$ cat src/rtl/uart_rx_core.sv
// 16x-oversampled UART receiver with a one-entry valid/ready holding register.
// Define UART_RX_PARITY_EN to add an even-parity bit between the data bits and the stop bit.
module uart_rx_core #(
  parameter int unsigned C_BAUDRATE    = 115200,
  parameter int unsigned C_SYSTEM_FREQ = 50_000_000,
  parameter int unsigned C_DATA_BITS   = 8
) (
  input  logic                   clk,
  input  logic                   resetn,
  input  logic                   rx_i,
  output logic [C_DATA_BITS-1:0] rx_data_o,
  output logic                   rx_valid_o,
  input  logic                   rx_ready_i,
  output logic                   frame_err_o,
  output logic                   parity_err_o,
  output logic                   overrun_err_o,
  output logic                   busy_o
);

  // OS_DIV must be at least 2 so the counter has a width.
  localparam int unsigned OS_DIV = C_SYSTEM_FREQ / (C_BAUDRATE * 16);
  localparam int unsigned OsW    = $clog2(OS_DIV);
  localparam int unsigned BcW    = $clog2(C_DATA_BITS);
  localparam logic [OsW-1:0] OsLast  = OsW'(OS_DIV - 1);
  localparam logic [BcW-1:0] BitLast = BcW'(C_DATA_BITS - 1);

  typedef enum logic [2:0] {
    StIdle,
    StStart,
    StData,
`ifdef UART_RX_PARITY_EN
    StParity,
`endif
    StStop
  } state_e;

  state_e                 state_q, state_d;
  logic                   sync_q, rx_s_q;
  logic [OsW-1:0]         os_cnt_q, os_cnt_d;
  logic [3:0]             tick_cnt_q, tick_cnt_d;
  logic [BcW-1:0]         bit_cnt_q, bit_cnt_d;
  logic [C_DATA_BITS-1:0] shift_q, shift_d;
  logic                   armed_q, armed_d;
  logic [C_DATA_BITS-1:0] data_q, data_d;
  logic                   valid_q, valid_d;
  logic                   frame_q, frame_d;
  logic                   overrun_q, overrun_d;
  logic                   busy_q, busy_d;
`ifdef UART_RX_PARITY_EN
  logic                   par_bit_q, par_bit_d;
  logic                   perr_q, perr_d;
`endif

  logic os_tick, mid_tick, end_tick, commit;

  assign os_tick  = (os_cnt_q == OsLast);
  assign mid_tick = os_tick && (tick_cnt_q == 4'd7);
  assign end_tick = os_tick && (tick_cnt_q == 4'd15);

  always_comb begin
    state_d    = state_q;
    os_cnt_d   = os_tick ? '0 : os_cnt_q + 1'b1;
    tick_cnt_d = os_tick ? tick_cnt_q + 4'd1 : tick_cnt_q;
    bit_cnt_d  = bit_cnt_q;
    shift_d    = shift_q;
    armed_d    = armed_q;
    commit     = 1'b0;
`ifdef UART_RX_PARITY_EN
    par_bit_d  = par_bit_q;
`endif
    unique case (state_q)
      StIdle: begin
        if (rx_s_q) begin
          armed_d = 1'b1;
        end else if (armed_q) begin
          // Realign the oversample grid to the start edge.
          state_d    = StStart;
          os_cnt_d   = '0;
          tick_cnt_d = '0;
        end
      end
      StStart: begin
        if (mid_tick) begin
          if (rx_s_q) begin
            state_d = StIdle;
          end else begin
            state_d    = StData;
            tick_cnt_d = '0;
            bit_cnt_d  = '0;
          end
        end
      end
      StData: begin
        if (end_tick) begin
          shift_d   = {rx_s_q, shift_q[C_DATA_BITS-1:1]};
          bit_cnt_d = bit_cnt_q + 1'b1;
          if (bit_cnt_q == BitLast) begin
`ifdef UART_RX_PARITY_EN
            state_d = StParity;
`else
            state_d = StStop;
`endif
          end
        end
      end
`ifdef UART_RX_PARITY_EN
      StParity: begin
        if (end_tick) begin
          par_bit_d = rx_s_q;
          state_d   = StStop;
        end
      end
`endif
      StStop: begin
        if (end_tick) begin
          commit  = 1'b1;
          state_d = StIdle;
          // A low stop bit disarms until the line idles high, so a break gives one error.
          if (!rx_s_q) armed_d = 1'b0;
        end
      end
      default: state_d = StIdle;
    endcase

    data_d    = data_q;
    valid_d   = valid_q;
    frame_d   = frame_q;
    overrun_d = 1'b0;
`ifdef UART_RX_PARITY_EN
    perr_d    = perr_q;
`endif
    if (commit) begin
      if (!valid_q || rx_ready_i) begin
        data_d  = shift_q;
        frame_d = !rx_s_q;
        valid_d = 1'b1;
`ifdef UART_RX_PARITY_EN
        perr_d  = ^{shift_q, par_bit_q};
`endif
      end else begin
        overrun_d = 1'b1;
      end
    end else if (valid_q && rx_ready_i) begin
      valid_d = 1'b0;
    end
    busy_d = (state_d != StIdle);
  end

  always_ff @(posedge clk or negedge resetn) begin
    if (!resetn) begin
      sync_q     <= 1'b1;
      rx_s_q     <= 1'b1;
      state_q    <= StIdle;
      os_cnt_q   <= '0;
      tick_cnt_q <= '0;
      bit_cnt_q  <= '0;
      shift_q    <= '0;
      armed_q    <= 1'b0;
      data_q     <= '0;
      valid_q    <= 1'b0;
      frame_q    <= 1'b0;
      overrun_q  <= 1'b0;
      busy_q     <= 1'b0;
`ifdef UART_RX_PARITY_EN
      par_bit_q  <= 1'b0;
      perr_q     <= 1'b0;
`endif
    end else begin
      sync_q     <= rx_i;
      rx_s_q     <= sync_q;
      state_q    <= state_d;
      os_cnt_q   <= os_cnt_d;
      tick_cnt_q <= tick_cnt_d;
      bit_cnt_q  <= bit_cnt_d;
      shift_q    <= shift_d;
      armed_q    <= armed_d;
      data_q     <= data_d;
      valid_q    <= valid_d;
      frame_q    <= frame_d;
      overrun_q  <= overrun_d;
      busy_q     <= busy_d;
`ifdef UART_RX_PARITY_EN
      par_bit_q  <= par_bit_d;
      perr_q     <= perr_d;
`endif
    end
  end

  assign rx_data_o     = data_q;
  assign rx_valid_o    = valid_q;
  assign frame_err_o   = frame_q;
  assign overrun_err_o = overrun_q;
  assign busy_o        = busy_q;
`ifdef UART_RX_PARITY_EN
  assign parity_err_o  = perr_q;
`else
  assign parity_err_o  = 1'b0;
`endif

endmodule
$ cat config.mk
export PLATFORM = asap7
export DESIGN_NAME = uart_rx_core
export DESIGN_NICKNAME = d
export VERILOG_FILES = /design/src/rtl/uart_rx_core.sv
export SDC_FILE = /design/constraint.sdc
export NUM_CORES = 1
export LEC_CHECK = 0
export ABC_AREA = 0
export BUFFER_PORTS_ARGS = -buffer_cell BUFx2_ASAP7_75t_R
export CAP_MARGIN = 5
export CORE_MARGIN = 3
export CORE_UTILIZATION = 55
export CORNER = TC
export DETAILED_ROUTE_END_ITERATION = 7
export PLACE_DENSITY = 0.78
export SLEW_MARGIN = 20
export SYNTH_ARGS = -nofsm -noshare
export SYNTH_HDL_FRONTEND = slang
export SYNTH_SLANG_ARGS = --single-unit
$ cat constraint.sdc
# times in ps, capacitances in fF
create_clock -name clk -period 593 [get_ports clk]
set_input_delay 29.65 -clock clk [delete_from_list [all_inputs] [get_ports clk]]
set_output_delay 29.65 -clock clk [all_outputs]
set_load 5 [all_outputs]
* Word level (Yosys, flattened, before mapping) *
Cells that the tools add are included.

operators by class
  add/subtract/negate cells = 3
  reductions and logical operators = 16
  equality and inequality tests = 14
  multiplexer cells = 33

operators with widths
  kind                 number
  $mux 3               9
  $mux 4               5
  $mux 5               4
  $ne 2x2->1 const B   6
  $pmux 3 s4           1
  $mux 1               10
  $pmux 4 s2           1
  $reduce_and 4->1     2
  $eq 3x2->1 const B   2
  $pmux 3 s2           1
  $reduce_and 2->1     3
  $reduce_bool 2->1    3
  $add 5x1->5 const B  1
  $eq 5x5->1 const B   1
  $add 4x1->4 const B  1
  $eq 4x3->1 const B   1
  $eq 4x4->1 const B   1
  $add 3x1->3 const B  1
  $eq 3x1->1 const B   1
  $eq 3x3->1 const B   1
  $logic_and 1x1->1    3
  $logic_not 3->1      1
  $reduce_bool 3->1    1
  $logic_not 1->1      2
  4 further kinds      4

storage, ports and cells
  input port bits = 4
  flip-flop bits (word level) = 38
  word-level logic and storage cells = 79
  output and inout port bits = 13

* Longest topological paths before layout *
Gate-level depths: netlist (run 1).

  depth in word-level cells = 6
  depth in mapped cells = 7
  depth with buffers taken out = 5

* Least setup slack after synthesis (run 1) *
No wires, ideal clock.

  path kind = reg-to-reg
  from = reg os_cnt_q[0]
  to = reg bit_cnt_q[2]
  cell stages (with the launch flop) = 8
  path buffers = 2
  period minus slack after synthesis = 303.8 ps
  arrival = 282.2 ps
  path slack = 289.2 ps
  data required time = 571.5 ps
  setup time = 21.5 ps
  path through = DFFASRHQNx1 -> INVx2 -> OR5x1 -> BUFx6f -> OR5x1 -> BUFx6f -> OR4x1 -> NAND2x1

between the ends
  longest elaborated chain between the ends = 4
  elaborated cells between the ends (all ways) = 6
  classes of those cells = eq/ne (3); reduce/logical (3)

RTL lines
  element                                      RTL line  RTL
  start: declaration                           39        logic [OsW-1:0] os_cnt_q, os_cnt_d;
  start signal: assignment                     172       os_cnt_q <= os_cnt_d;
  $eq 5x5->1 *                                 56        assign os_tick = (os_cnt_q == OsLast);
  $logic_and 1x1->1, on equally long branches  58, 57
  $ne 2x2->1 (no line)                         -
  $reduce_and 4->1 (no line) *                 -
  end signal: assignment                       174       bit_cnt_q <= bit_cnt_d;
  end: declaration                             41        logic [BcW-1:0] bit_cnt_q, bit_cnt_d;

Mark *: on every way between the ends. The rest lies on a longest branch, timed or not.
A chain may end at the register's enable or synchronous reset.

* Final worst setup path (run 1) *
Same ends and word-level chain as after synthesis.

==> summary.md, run 1 <==
| Metric | Value |
|---|---|
| Crit path cell chain | `INVx2 -> OR5x1 -> OR5x1 -> OR4x1 -> NAND2x1` |
| Setup Skew | `approximately 4.8 ps` |
| Top Layer Used | `M5` |
| Top post-synthesis cells by area | `DFFASRHQNx1 (53%), AOI21x1 (7.9%), AND2x2 (7.6%), INVx1 (3.5%), AND3x1 (2.6%)` |
| Rel. slew slack | `between 40% and 50%` |
| Slowest CP cell | `DFFASRHQNx1` |
| Max_cap viols | `0` |
| Final HPWL DP | `between 300 and 400 µm` |
| Pleak | `~0.022 µW` |
| Worst slew pin tran | `163.7 ps` |
| Vias | `1,655` |
| Port buffer count | `15` |
| Period minus WS final | `between 300 and 400 ps` |
| Clock transition at path regs | `32 ps` |
| Post-CTS Setup Inserts | `0` |
| Clk sinks | `37` |
| Worst-path maximum fanout | `10` |
| Final ANT Viol Nets | `0` |
| RSZ-0062 raised after global routing | `no` |
| Ys Warns | `1` |
| Synth top area share | `between 50% and 60%` |
| M3 Routed Length | `about 190 µm` |
| WS Path Type | `reg -> reg` |
| Final nets | `230` |
| Fillers | `~240` |
| Synth unique cells | `25` |
| CTS max path bufs | `2` |
| Post-route worst setup slack | `about 250 ps` |
| TritonRoute pass-1 iters | `2` |
| Initial DRC count | `42` |
| Overflow after GRT | `0` |
| Critical Path AT | `373 ps` |
| Starting Density | `59.18%` |
| Die Y | `between 10 and 15 µm` |
| Largest net degree at the start of global routing | `38` |
| Reg-to-Reg End | `bit_cnt_q[2]` |
| CP required | `between 600 and 700 ps` |
| Antenna diodes | `0` |
| Post-CTS resize count | `0` |
| Maximum clock frequency | `between 2000 and 3000 MHz` |
| Hold Fails Final Rpt | `0` |
| Max stage delay on crit path | `roughly 86 ps` |
| Cell Area, Synth | `~27 µm²` |
| Type of the worst min-delay path | `in -> async` |
| H-tree Lvls | `2` |
| Most used cell, CP | `OR5x1` |
| Row cnt | `24` |
| Later-pin clock latency in the skew report | `52 ps` |
| Synth-to-layout area growth | `15.18%` |
| Period utilization | `~57%` |
| Maximum vdd drop | `1218 µV` |
| Crit Reg-Reg Startpoint | `os_cnt_q[0]` |
| CTS tree | `done` |
| Placeable core area | `~45 µm²` |
| Hold_ws | `around 3.6 ps` |
| Reg2reg setup slack | `254 ps` |
| GRT Total Usage | `under 10%` |
| Post-DR wirelength/cell | `between 1.5 and 2 µm` |
| Via density | `~6` |
| Pwr dens | `approximately 5300 nW/µm²` |
| Sequential share of the synthesized area | `between 50 and 60%` |
| Root buf cell | `BUFx2` |
| IO Pins | `17` |
| Drc violations | `0` |
| Mapped Cells | `roughly 180` |
| Final setup viols | `0` |
| Largest area contributor in the netlist | `DFFASRHQNx1` |
| Drt total wl | `roughly 430 µm` |
| CTS buffer count | `5` |
| M4 wire length | `between 50 and 60 µm` |
| Seq cells post-synth | `37` |
| Share of cells above drive strength 1 | `27.88%` |
| Critical path launch point type | `flip-flop` |
| First-pass GRT wire length | `~730 µm` |
| Vias in the first global route | `approximately 1,500` |
| Setup TNS | `0 ps` |
| Footprint of the multi-input gates | `~11 µm²` |
| Place WS | `roughly 260 ps` |
| Reg2Reg Depth | `5` |
| Status | `finished, final reports clean` |
| Full die area | `167.5 µm²` |
| M2 WL | `between 150 and 200 µm` |
| Register area | `around 14 µm²` |
| Syn Area/Cell | `~0.15 µm²` |
| DIE WIDTH | `12.94 µm` |
| Fin. max-slew vios | `0` |
| Final GP Congestion | `around 0.51` |
| Setup crit end kind | `flip-flop` |
## critical path, delay by kind of cell, from the launching register on
kind	cells	cell delay, ps
DFF	1	86
and+or+nand+nor	4	217
buffers and inverters	1	14
## power by group
part | leakage [µW] | total [µW] | switching (µW) | internal (µW)
combinational | 0.0149 | 40.5 | 18.4 | 22.1
clock | 0.000648 | 38.1 | 22.2 | 15.9
sequential | 0.00622 | 82.8 | 14.1 | 68.7
total | 0.0218 | 161 | 54.8 | 107
## worst max path at each step
stage                   end  cells after the start  slack (ps)        start
2_1_floorplan  bit_cnt_q[2]                      7         289  os_cnt_q[0]
3_3_place_gp   bit_cnt_q[2]                      5         271  os_cnt_q[0]
4_1_cts        bit_cnt_q[2]                      5         257  os_cnt_q[0]
3_5_place_dp   bit_cnt_q[2]                      5         262  os_cnt_q[0]
6_report       bit_cnt_q[2]                      5         254  os_cnt_q[0]
5_1_grt        bit_cnt_q[2]                      5         246  os_cnt_q[0]
## routing by layer
| layer | vias to the layer above | track usage, % |
|---|---|---|
| M7 | - | 0 |
| M6 | 0 | 0 |
| M5 | 0 | 0.8710 |
| M4 | 12 | 1.475 |
| M3 | 91 | 5.971 |
| M2 | 914 | 7.663 |
| M1 | 638 | - |
## cells in the mapped netlist
master	count
DFFASRHQNx1	37
AND2x2	23
INVx1	21
AOI21x1	18
AND3x1	8
OR3x1	8
BUFx2	7
AO21x1	6
OR4x1	6
NAND2x1	5
NOR2x1	5
OA21x2	5
OAI21x1	5
AND4x1	3
OA211x2	3
BUFx6f	2
OR2x2	2
OR5x1	2
XNOR2x2	2
XOR2x2	2
AND4x2	1
AOI211x1	1
INVx2	1
TIEHIx1	1
TIELOx1	1
## final cells by class
| type | instances | area share [%] |
|---|---|---|
| tie | 38 | 5.444 |
| inverter | 22 | 3.200 |
| sequential | 37 | 45.94 |
| clock buffer | 7 | 2.006 |
| timing repair buffer | 17 | 4.059 |
| tap | 48 | 4.585 |
| multi-input combinational | 105 | 34.77 |
## metrics by stage
stage               cells  util [%]  cell area, µm²  total power [µW]
CTS                   274     68.16           30.53             161.7
finish                274     68.16           30.53             161.5
detailed placement    265     66.47           29.77             124.7
global route          274     68.16           30.53             166.6
global placement      265     66.47           29.77             123.2
floorplan             211         -           28.08             118.6
## sequential cells by signal, summed over array words and instances (netlist names), 2 cells and up
name,flops
bit_cnt_q,3
os_cnt_q,5
rx_data_o,8
shift_q,8
state_q,2
tick_cnt_q,4
## layout by cell type, fill, tap and decap left out
master / n
OR3x1: 8
OA211x2: 3
OR5x1: 2
TIELOx1: 1
INVx2: 1
AND4x2: 1
NAND2x1: 5
AOI21x1: 18
OA21x2: 5
NOR2x1: 5
OAI21x1: 5
XNOR2x2: 2
OR4x1: 6
INVx1: 21
AND4x1: 3
OR2x2: 2
XOR2x2: 2
AO21x1: 6
TIEHIx1: 37
BUFx2: 23
AND2x2: 23
AND3x1: 8
BUFx8: 1
DFFASRHQNx1: 37
AOI211x1: 1
## logic make-up after synthesis
| family | synth area share, % |
|---|---|
| and+or+nand+nor | 21.62 |
| other | 0.3300 |
| DFF | 52.92 |
| xor gates and xnor gates | 2.420 |
| AOI/OAI and AO/OA | 16.01 |
| buffers and inverters | 6.711 |
## timing repair
action	4_1_cts	5_1_grt
hold buffers	2	0
endpoints found under the hold margin	1	0
setup endpoints to repair	0	0
(Power assumes the default switching activity.)
==> inputs of run 2 (changes only) <==
--- a/config.mk
+++ b/config.mk
@@ -9,10 +9,10 @@
 export BUFFER_PORTS_ARGS = -buffer_cell BUFx2_ASAP7_75t_R
 export CAP_MARGIN = 5
 export CORE_MARGIN = 3
-export CORE_UTILIZATION = 55
+export CORE_UTILIZATION = 53
 export CORNER = TC
 export DETAILED_ROUTE_END_ITERATION = 7
-export PLACE_DENSITY = 0.78
+export PLACE_DENSITY = 0.79
 export SLEW_MARGIN = 20
 export SYNTH_ARGS = -nofsm -noshare
 export SYNTH_HDL_FRONTEND = slang
==> constraint.sdc (replaced) <==
# times in ps, capacitances in fF
create_clock -name clk -period 280 [get_ports clk]
set_input_delay 14 -clock clk [delete_from_list [all_inputs] [get_ports clk]]
set_output_delay 14 -clock clk [all_outputs]
set_load 5 [all_outputs]
==> run 2 against run 1 <==
Clock skew grew 0.62 ps; sequential share of layout area shrank 2.3 points; critical path depth grew 1; die area is 2.0% higher; combinational power grew to 3.1 times the previous value; largest power group unchanged; non-clock buffer count grew 17; final cell count rose by 7.3%; register-to-register slack got worse by 250 ps; fmax rose by 23%; global-route usage rose by 0.16 points; critical path type unchanged; sequential power increased by 93%.
==> summary.md, run 2 (synthesis results as in run 1) <==
| Metric | Value |
|---|---|
| Type of the worst min-delay path | `in -> reg` |
| Hold Fails Final Rpt | `0` |
| Hold_ws | `between 4 and 5 ps` |
| Pwr dens | `~12,000 nW/µm²` |
| CTS buffer count | `5` |
| Period utilization | `a little over nine tenths` |
| Vias in the first global route | `approximately 1,600` |
| Starting Density | `55.94%` |
| Fin. max-slew vios | `0` |
| Fillers | `between 200 and 300` |
| Clock transition at path regs | `35 ps` |
| Antenna diodes | `0` |
| Most frequent cells in the layout | `DFFASRHQNx1 (37), TIEHIx1 (37), BUFx2 (28)` |
| Hold Path End | `sync_q` |
| CTS tree | `done` |
| Post-DR wirelength/cell | `1.537 µm` |
| Reg2reg setup slack | `between 3 and 4 ps` |
| Maximum vdd drop | `between 2000 and 3000 µV` |
| Final setup viols | `0` |
| Via density | `around 5.9` |
| Synth-to-layout area growth | `21.29%` |
| H-tree Lvls | `2` |
| Setup TNS | `0 ps` |
| DIE WIDTH | `between 10 and 15 µm` |
| Reg-to-Reg End | `tick_cnt_q[2]` |
| Pleak | `0.02423 µW` |
| Vias | `~1,700` |
| Final HPWL DP | `~350 µm` |
| RSZ-0062 raised after global routing | `yes` |
| Crit path buf inv count | `2` |
| IO Pins | `17` |
| Full die area | `170.9 µm²` |
| Root buf cell | `BUFx2` |
| First-pass GRT wire length | `roughly 750 µm` |
| WS Path Type | `reg -> reg` |
| Max stage delay on crit path | `around 70 ps` |
| CTS max path bufs | `2` |
| Later-pin clock latency in the skew report | `between 50 and 60 ps` |
| Min-delay src | `rx_i` |
| Drc violations | `0` |
| Crit path cell chain | `INVx2 -> OR5x1 -> BUFx3 -> OR3x1 -> XOR2x2 -> AND2x2` |
| Crit Reg-Reg Startpoint | `os_cnt_q[0]` |
| GRT Total Usage | `approximately 3.4%` |
| TritonRoute pass-1 iters | `3` |
| Placeable core area | `roughly 47 µm²` |
| Setup Skew | `around 5.4 ps` |
| Post-CTS Setup Inserts | `0` |
| Maximum clock frequency | `3618 MHz` |
| Final nets | `about 250` |
| Drt total wl | `452 µm` |
| Reg2Reg Depth | `6` |
| Critical path launch point type | `flip-flop` |
| Initial DRC count | `30` |
| Row cnt | `25` |
| Register area | `between 10 and 15 µm²` |
| Clk sinks | `37` |
| Critical Path AT | `about 310 ps` |
| Largest net degree at the start of global routing | `36` |
| Final ANT Viol Nets | `0` |
| Worst slew pin tran | `roughly 160 ps` |
| Status | `finished, final reports clean` |
| Footprint of the multi-input gates | `10.63 µm²` |
| Final GP Congestion | `between 0.5 and 0.6` |
| Period minus WS final | `roughly 280 ps` |
| CP required | `between 300 and 400 ps` |
| Overflow after GRT | `0` |
| Slowest CP cell | `DFFASRHQNx1` |
| Die Y | `approximately 13 µm` |
| Setup crit end kind | `flip-flop` |
| Rel. slew slack | `around 50%` |
| Delay-heaviest family, CP | `simple AND/OR/NAND/NOR gates` |
| Port buffer count | `15` |
| Worst-path maximum fanout | `6` |
| Max_cap viols | `0` |
| Share of cells above drive strength 1 | `roughly a third` |
| WHS Path Cells | `4` |
[run 2: changes by cell type in the layout (fill, tap and decap cells not counted), sizes merged]
cell	previous run	this run
BUF	24	40
INV	22	24
[run 2: cell type report]
type,instances,share of cell area [%]
clock inverters,2,0.4989
repair buffers,34,8.390
clock buffers,6,1.678
tie cells,38,5.170
well taps,50,4.535
inverters,22,3.039
multi-input cells,105,33.06
flip-flops and latches,37,43.63
[run 2: per-stage QoR]
step | setup WS [ps] | power, µW | utilization, % | cells | instance area, µm²
3_5_place_dp | 6.622 | 285.6 | 64.98 | 278 | 30.79
5_1_grt | -1.467 | 382.5 | 67.85 | 294 | 32.15
6_report | 3.623 | 370.2 | 67.85 | 294 | 32.15
4_1_cts | 1.509 | 371.5 | 67.69 | 294 | 32.08
2_1_floorplan | -15.34 | 251.2 | - | 211 | 28.08
3_3_place_gp | 9.801 | 283.3 | 64.98 | 278 | 30.79
[run 2: timing repair]
action / in CTS / in global routing
setup endpoints to repair: 0 / 11
gates resized for setup: 0 / 2
endpoints found under the hold margin: 38 / 0
hold buffers: 8 / 0
[run 2: worst register-to-register path, stage by stage, from the launching register on]
cell and delay, ps:
DFFASRHQNx1 70, INVx2 11, OR5x1 59, BUFx3 31
OR3x1 36, XOR2x2 35, AND2x2 19
[run 2: layer usage]
metal | routed length [µm] | vias to the layer above | track usage (%)
M1 | - | 673 | -
M3 | 220 | 98 | 6.451
M2 | 167 | 947 | 7.372
M5 | 11 | 0 | 1.108
M6 | 0 | 0 | 0
M7 | 0 | - | 0
M4 | 53 | 18 | 1.823
[run 2: worst max-delay path by stage]
stage,from,endpoint,depth (start not counted)
2_1_floorplan,os_cnt_q[0],bit_cnt_q[2],7
3_3_place_gp,os_cnt_q[2],shift_q[6],6
3_5_place_dp,os_cnt_q[2],shift_q[7],6
4_1_cts,os_cnt_q[2],busy_o,6
5_1_grt,os_cnt_q[2],busy_o,6
6_report,os_cnt_q[0],tick_cnt_q[2],6
[run 2: power breakdown]
part / internal, µW / switching (µW)
sequential: 145 / 14.8
clock: 33.2 / 53.1
combinational: 64.8 / 59.1
total: 243 / 127
==> inputs of run 3 (changes only) <==
--- a/config.mk
+++ b/config.mk
@@ -12,6 +12,7 @@
 export CORE_UTILIZATION = 53
 export CORNER = TC
 export DETAILED_ROUTE_END_ITERATION = 7
+export HOLD_SLACK_MARGIN = 6.0
 export PLACE_DENSITY = 0.79
 export SLEW_MARGIN = 20
 export SYNTH_ARGS = -nofsm -noshare
==> run 3 against run 2 <==
Core utilization grew 0.46 points; power grew 0.29%; sequential power is essentially flat; critical path type unchanged; global-route usage grew 0.090 points; sequential share of layout area shrank 0.29 points; critical endpoint unchanged; combinational power is essentially flat; fmax is essentially flat; final cell count grew 1.0%.
==> summary.md, run 3 (synthesis results as in run 1) <==
| Metric | Value |
|---|---|
| Delay-heaviest family, CP | `simple AND/OR/NAND/NOR gates` |
| Clock transition at path regs | `35 ps` |
| RSZ-0062 raised after global routing | `yes` |
| Final nets | `between 200 and 300` |
| Crit path cell chain | `INVx2 -> OR5x1 -> BUFx3 -> OR3x1 -> XOR2x2 -> AND2x2` |
| Total power | `about 370 µW` |
| Later-pin clock latency in the skew report | `55 ps` |
| Worst slew pin tran | `approximately 150 ps` |
| Final ANT Viol Nets | `0` |
| Critical path launch point type | `flip-flop` |
| Rel. slew slack | `51.60%` |
| CP required | `around 320 ps` |
| Overflow after GRT | `0` |
| Most frequent cells in the layout | `DFFASRHQNx1 (37), TIEHIx1 (37), BUFx2 (31)` |
| H-tree Lvls | `2` |
| Pwr dens | `~11,000 nW/µm²` |
| Critical Path AT | `~310 ps` |
| DIE WIDTH | `around 13 µm` |
| Setup crit end kind | `flip-flop` |
| Cell area after layout | `between 30 and 40 µm²` |
| Via density | `between 5 and 6` |
| Placeable core area | `47.39 µm²` |
| Setup Skew | `5.695 ps` |
| Setup TNS | `0 ps` |
| Antenna diodes | `0` |
| CTS max path bufs | `2` |
| Final setup viols | `0` |
| CTS buffer count | `5` |
| Full die area | `170.9 µm²` |
| Drc violations | `0` |
| Port buffer count | `15` |
| Worst-path maximum fanout | `6` |
| Hold Fails Final Rpt | `0` |
| Max_cap viols | `0` |
| CTS tree | `done` |
| Placed Area | `30.79 µm²` |
| GRT Total Usage | `under 10%` |
| Fin. max-slew vios | `0` |
| TritonRoute pass-1 iters | `4` |
| Synth-to-layout area growth | `22.11%` |
| Post-route worst setup slack | `between 3 and 4 ps` |
| Max stage delay on crit path | `roughly 70 ps` |
| Maximum vdd drop | `approximately 2800 µV` |
| Status | `finished, final reports clean` |
| Maximum clock frequency | `~3600 MHz` |
| Type of the worst min-delay path | `in -> async` |
| Place WS | `between 6 and 7 ps` |
| Starting Density | `a little under three fifths` |
| Vias in the first global route | `1,583` |
| Period minus WS final | `about 280 ps` |
| Period utilization | `roughly 100%` |
| Post-DR wirelength/cell | `about 1.6 µm` |
| Vias | `about 1,700` |
| Drt total wl | `466 µm` |
| Final HPWL DP | `350.5 µm` |
| Slowest CP cell | `DFFASRHQNx1` |
| Die Y | `around 13 µm` |
| Crit path buf inv count | `2` |
| Share of cells above drive strength 1 | `34.41%` |
| Final GP Congestion | `0.5116` |
| Initial DRC count | `30` |
| Row cnt | `25` |
| WS Path Type | `reg -> reg` |
| Pleak | `0.02444 µW` |
| IO Pins | `17` |
| Largest net degree at the start of global routing | `36` |
| Post-CTS Setup Inserts | `0` |
| Root buf cell | `BUFx2` |
| Clk sinks | `37` |
| First-pass GRT wire length | `between 700 and 800 µm` |
## run 3: final timing paths
check / depth (start not counted) / end / start / slack (ps)
min reg2reg: 1 / rx_s_q / sync_q / 46
min in group clk: 5 / overrun_err_o / rx_ready_i / 17
max reg2reg: 6 / tick_cnt_q[2] / os_cnt_q[0] / 4
min: 5 / sync_q / resetn / 9
max: 6 / tick_cnt_q[2] / os_cnt_q[0] / 4
max in group asynchronous: 5 / tick_cnt_q[0] / resetn / 196
## run 3: layout make-up
cell class | instances | area (µm²)
sequential | 37 | 14.03
fill | 254 | 15.02
inverter | 22 | 0.9769
clock inverter | 2 | 0.1604
multi-input combinational | 105 | 10.63
timing repair buffer | 37 | 2.916
tap | 50 | 1.458
clock buffer | 6 | 0.5395
tie | 38 | 1.662
## run 3: where the power goes
| part | internal, µW | switching, µW |
|---|---|---|
| Clock | 33.2 | 53.2 |
| Combinational | 65.4 | 59.6 |
| Sequential | 145 | 14.8 |
| Total | 244 | 128 |
## run 3: stage by stage
step                      cells  util, %  hold WS (ps)
final                       297    68.31         9.025
after global routing        297    68.31         7.993
after CTS                   297    68.15         7.532
after detailed placement    278    64.98         19.70
after global placement      278    64.98         19.59
after floorplan             211        -        -12.67
## run 3: repair_timing
item                                    in CTS  in global routing
hold endpoints to repair                    38                  0
endpoints found under the setup margin       0                 11
gates resized for setup                      0                  2
hold buffers                                11                  0
## run 3: worst reg2reg max path: stages, from the launching register on
cell and delay [ps]:
DFFASRHQNx1 70, INVx2 12, OR5x1 59, BUFx3 31
OR3x1 36, XOR2x2 35, AND2x2 19
## run 3: metal layers
| layer | GRT usage, % | vias to the layer above | wire, µm |
|---|---|---|---|
| M7 | 0 | - | 0 |
| M6 | 0 | 0 | 0 |
| M5 | 1.157 | 0 | 14 |
| M4 | 1.823 | 18 | 55 |
| M3 | 6.541 | 88 | 224 |
| M2 | 7.683 | 956 | 172 |
| M1 | - | 679 | - |
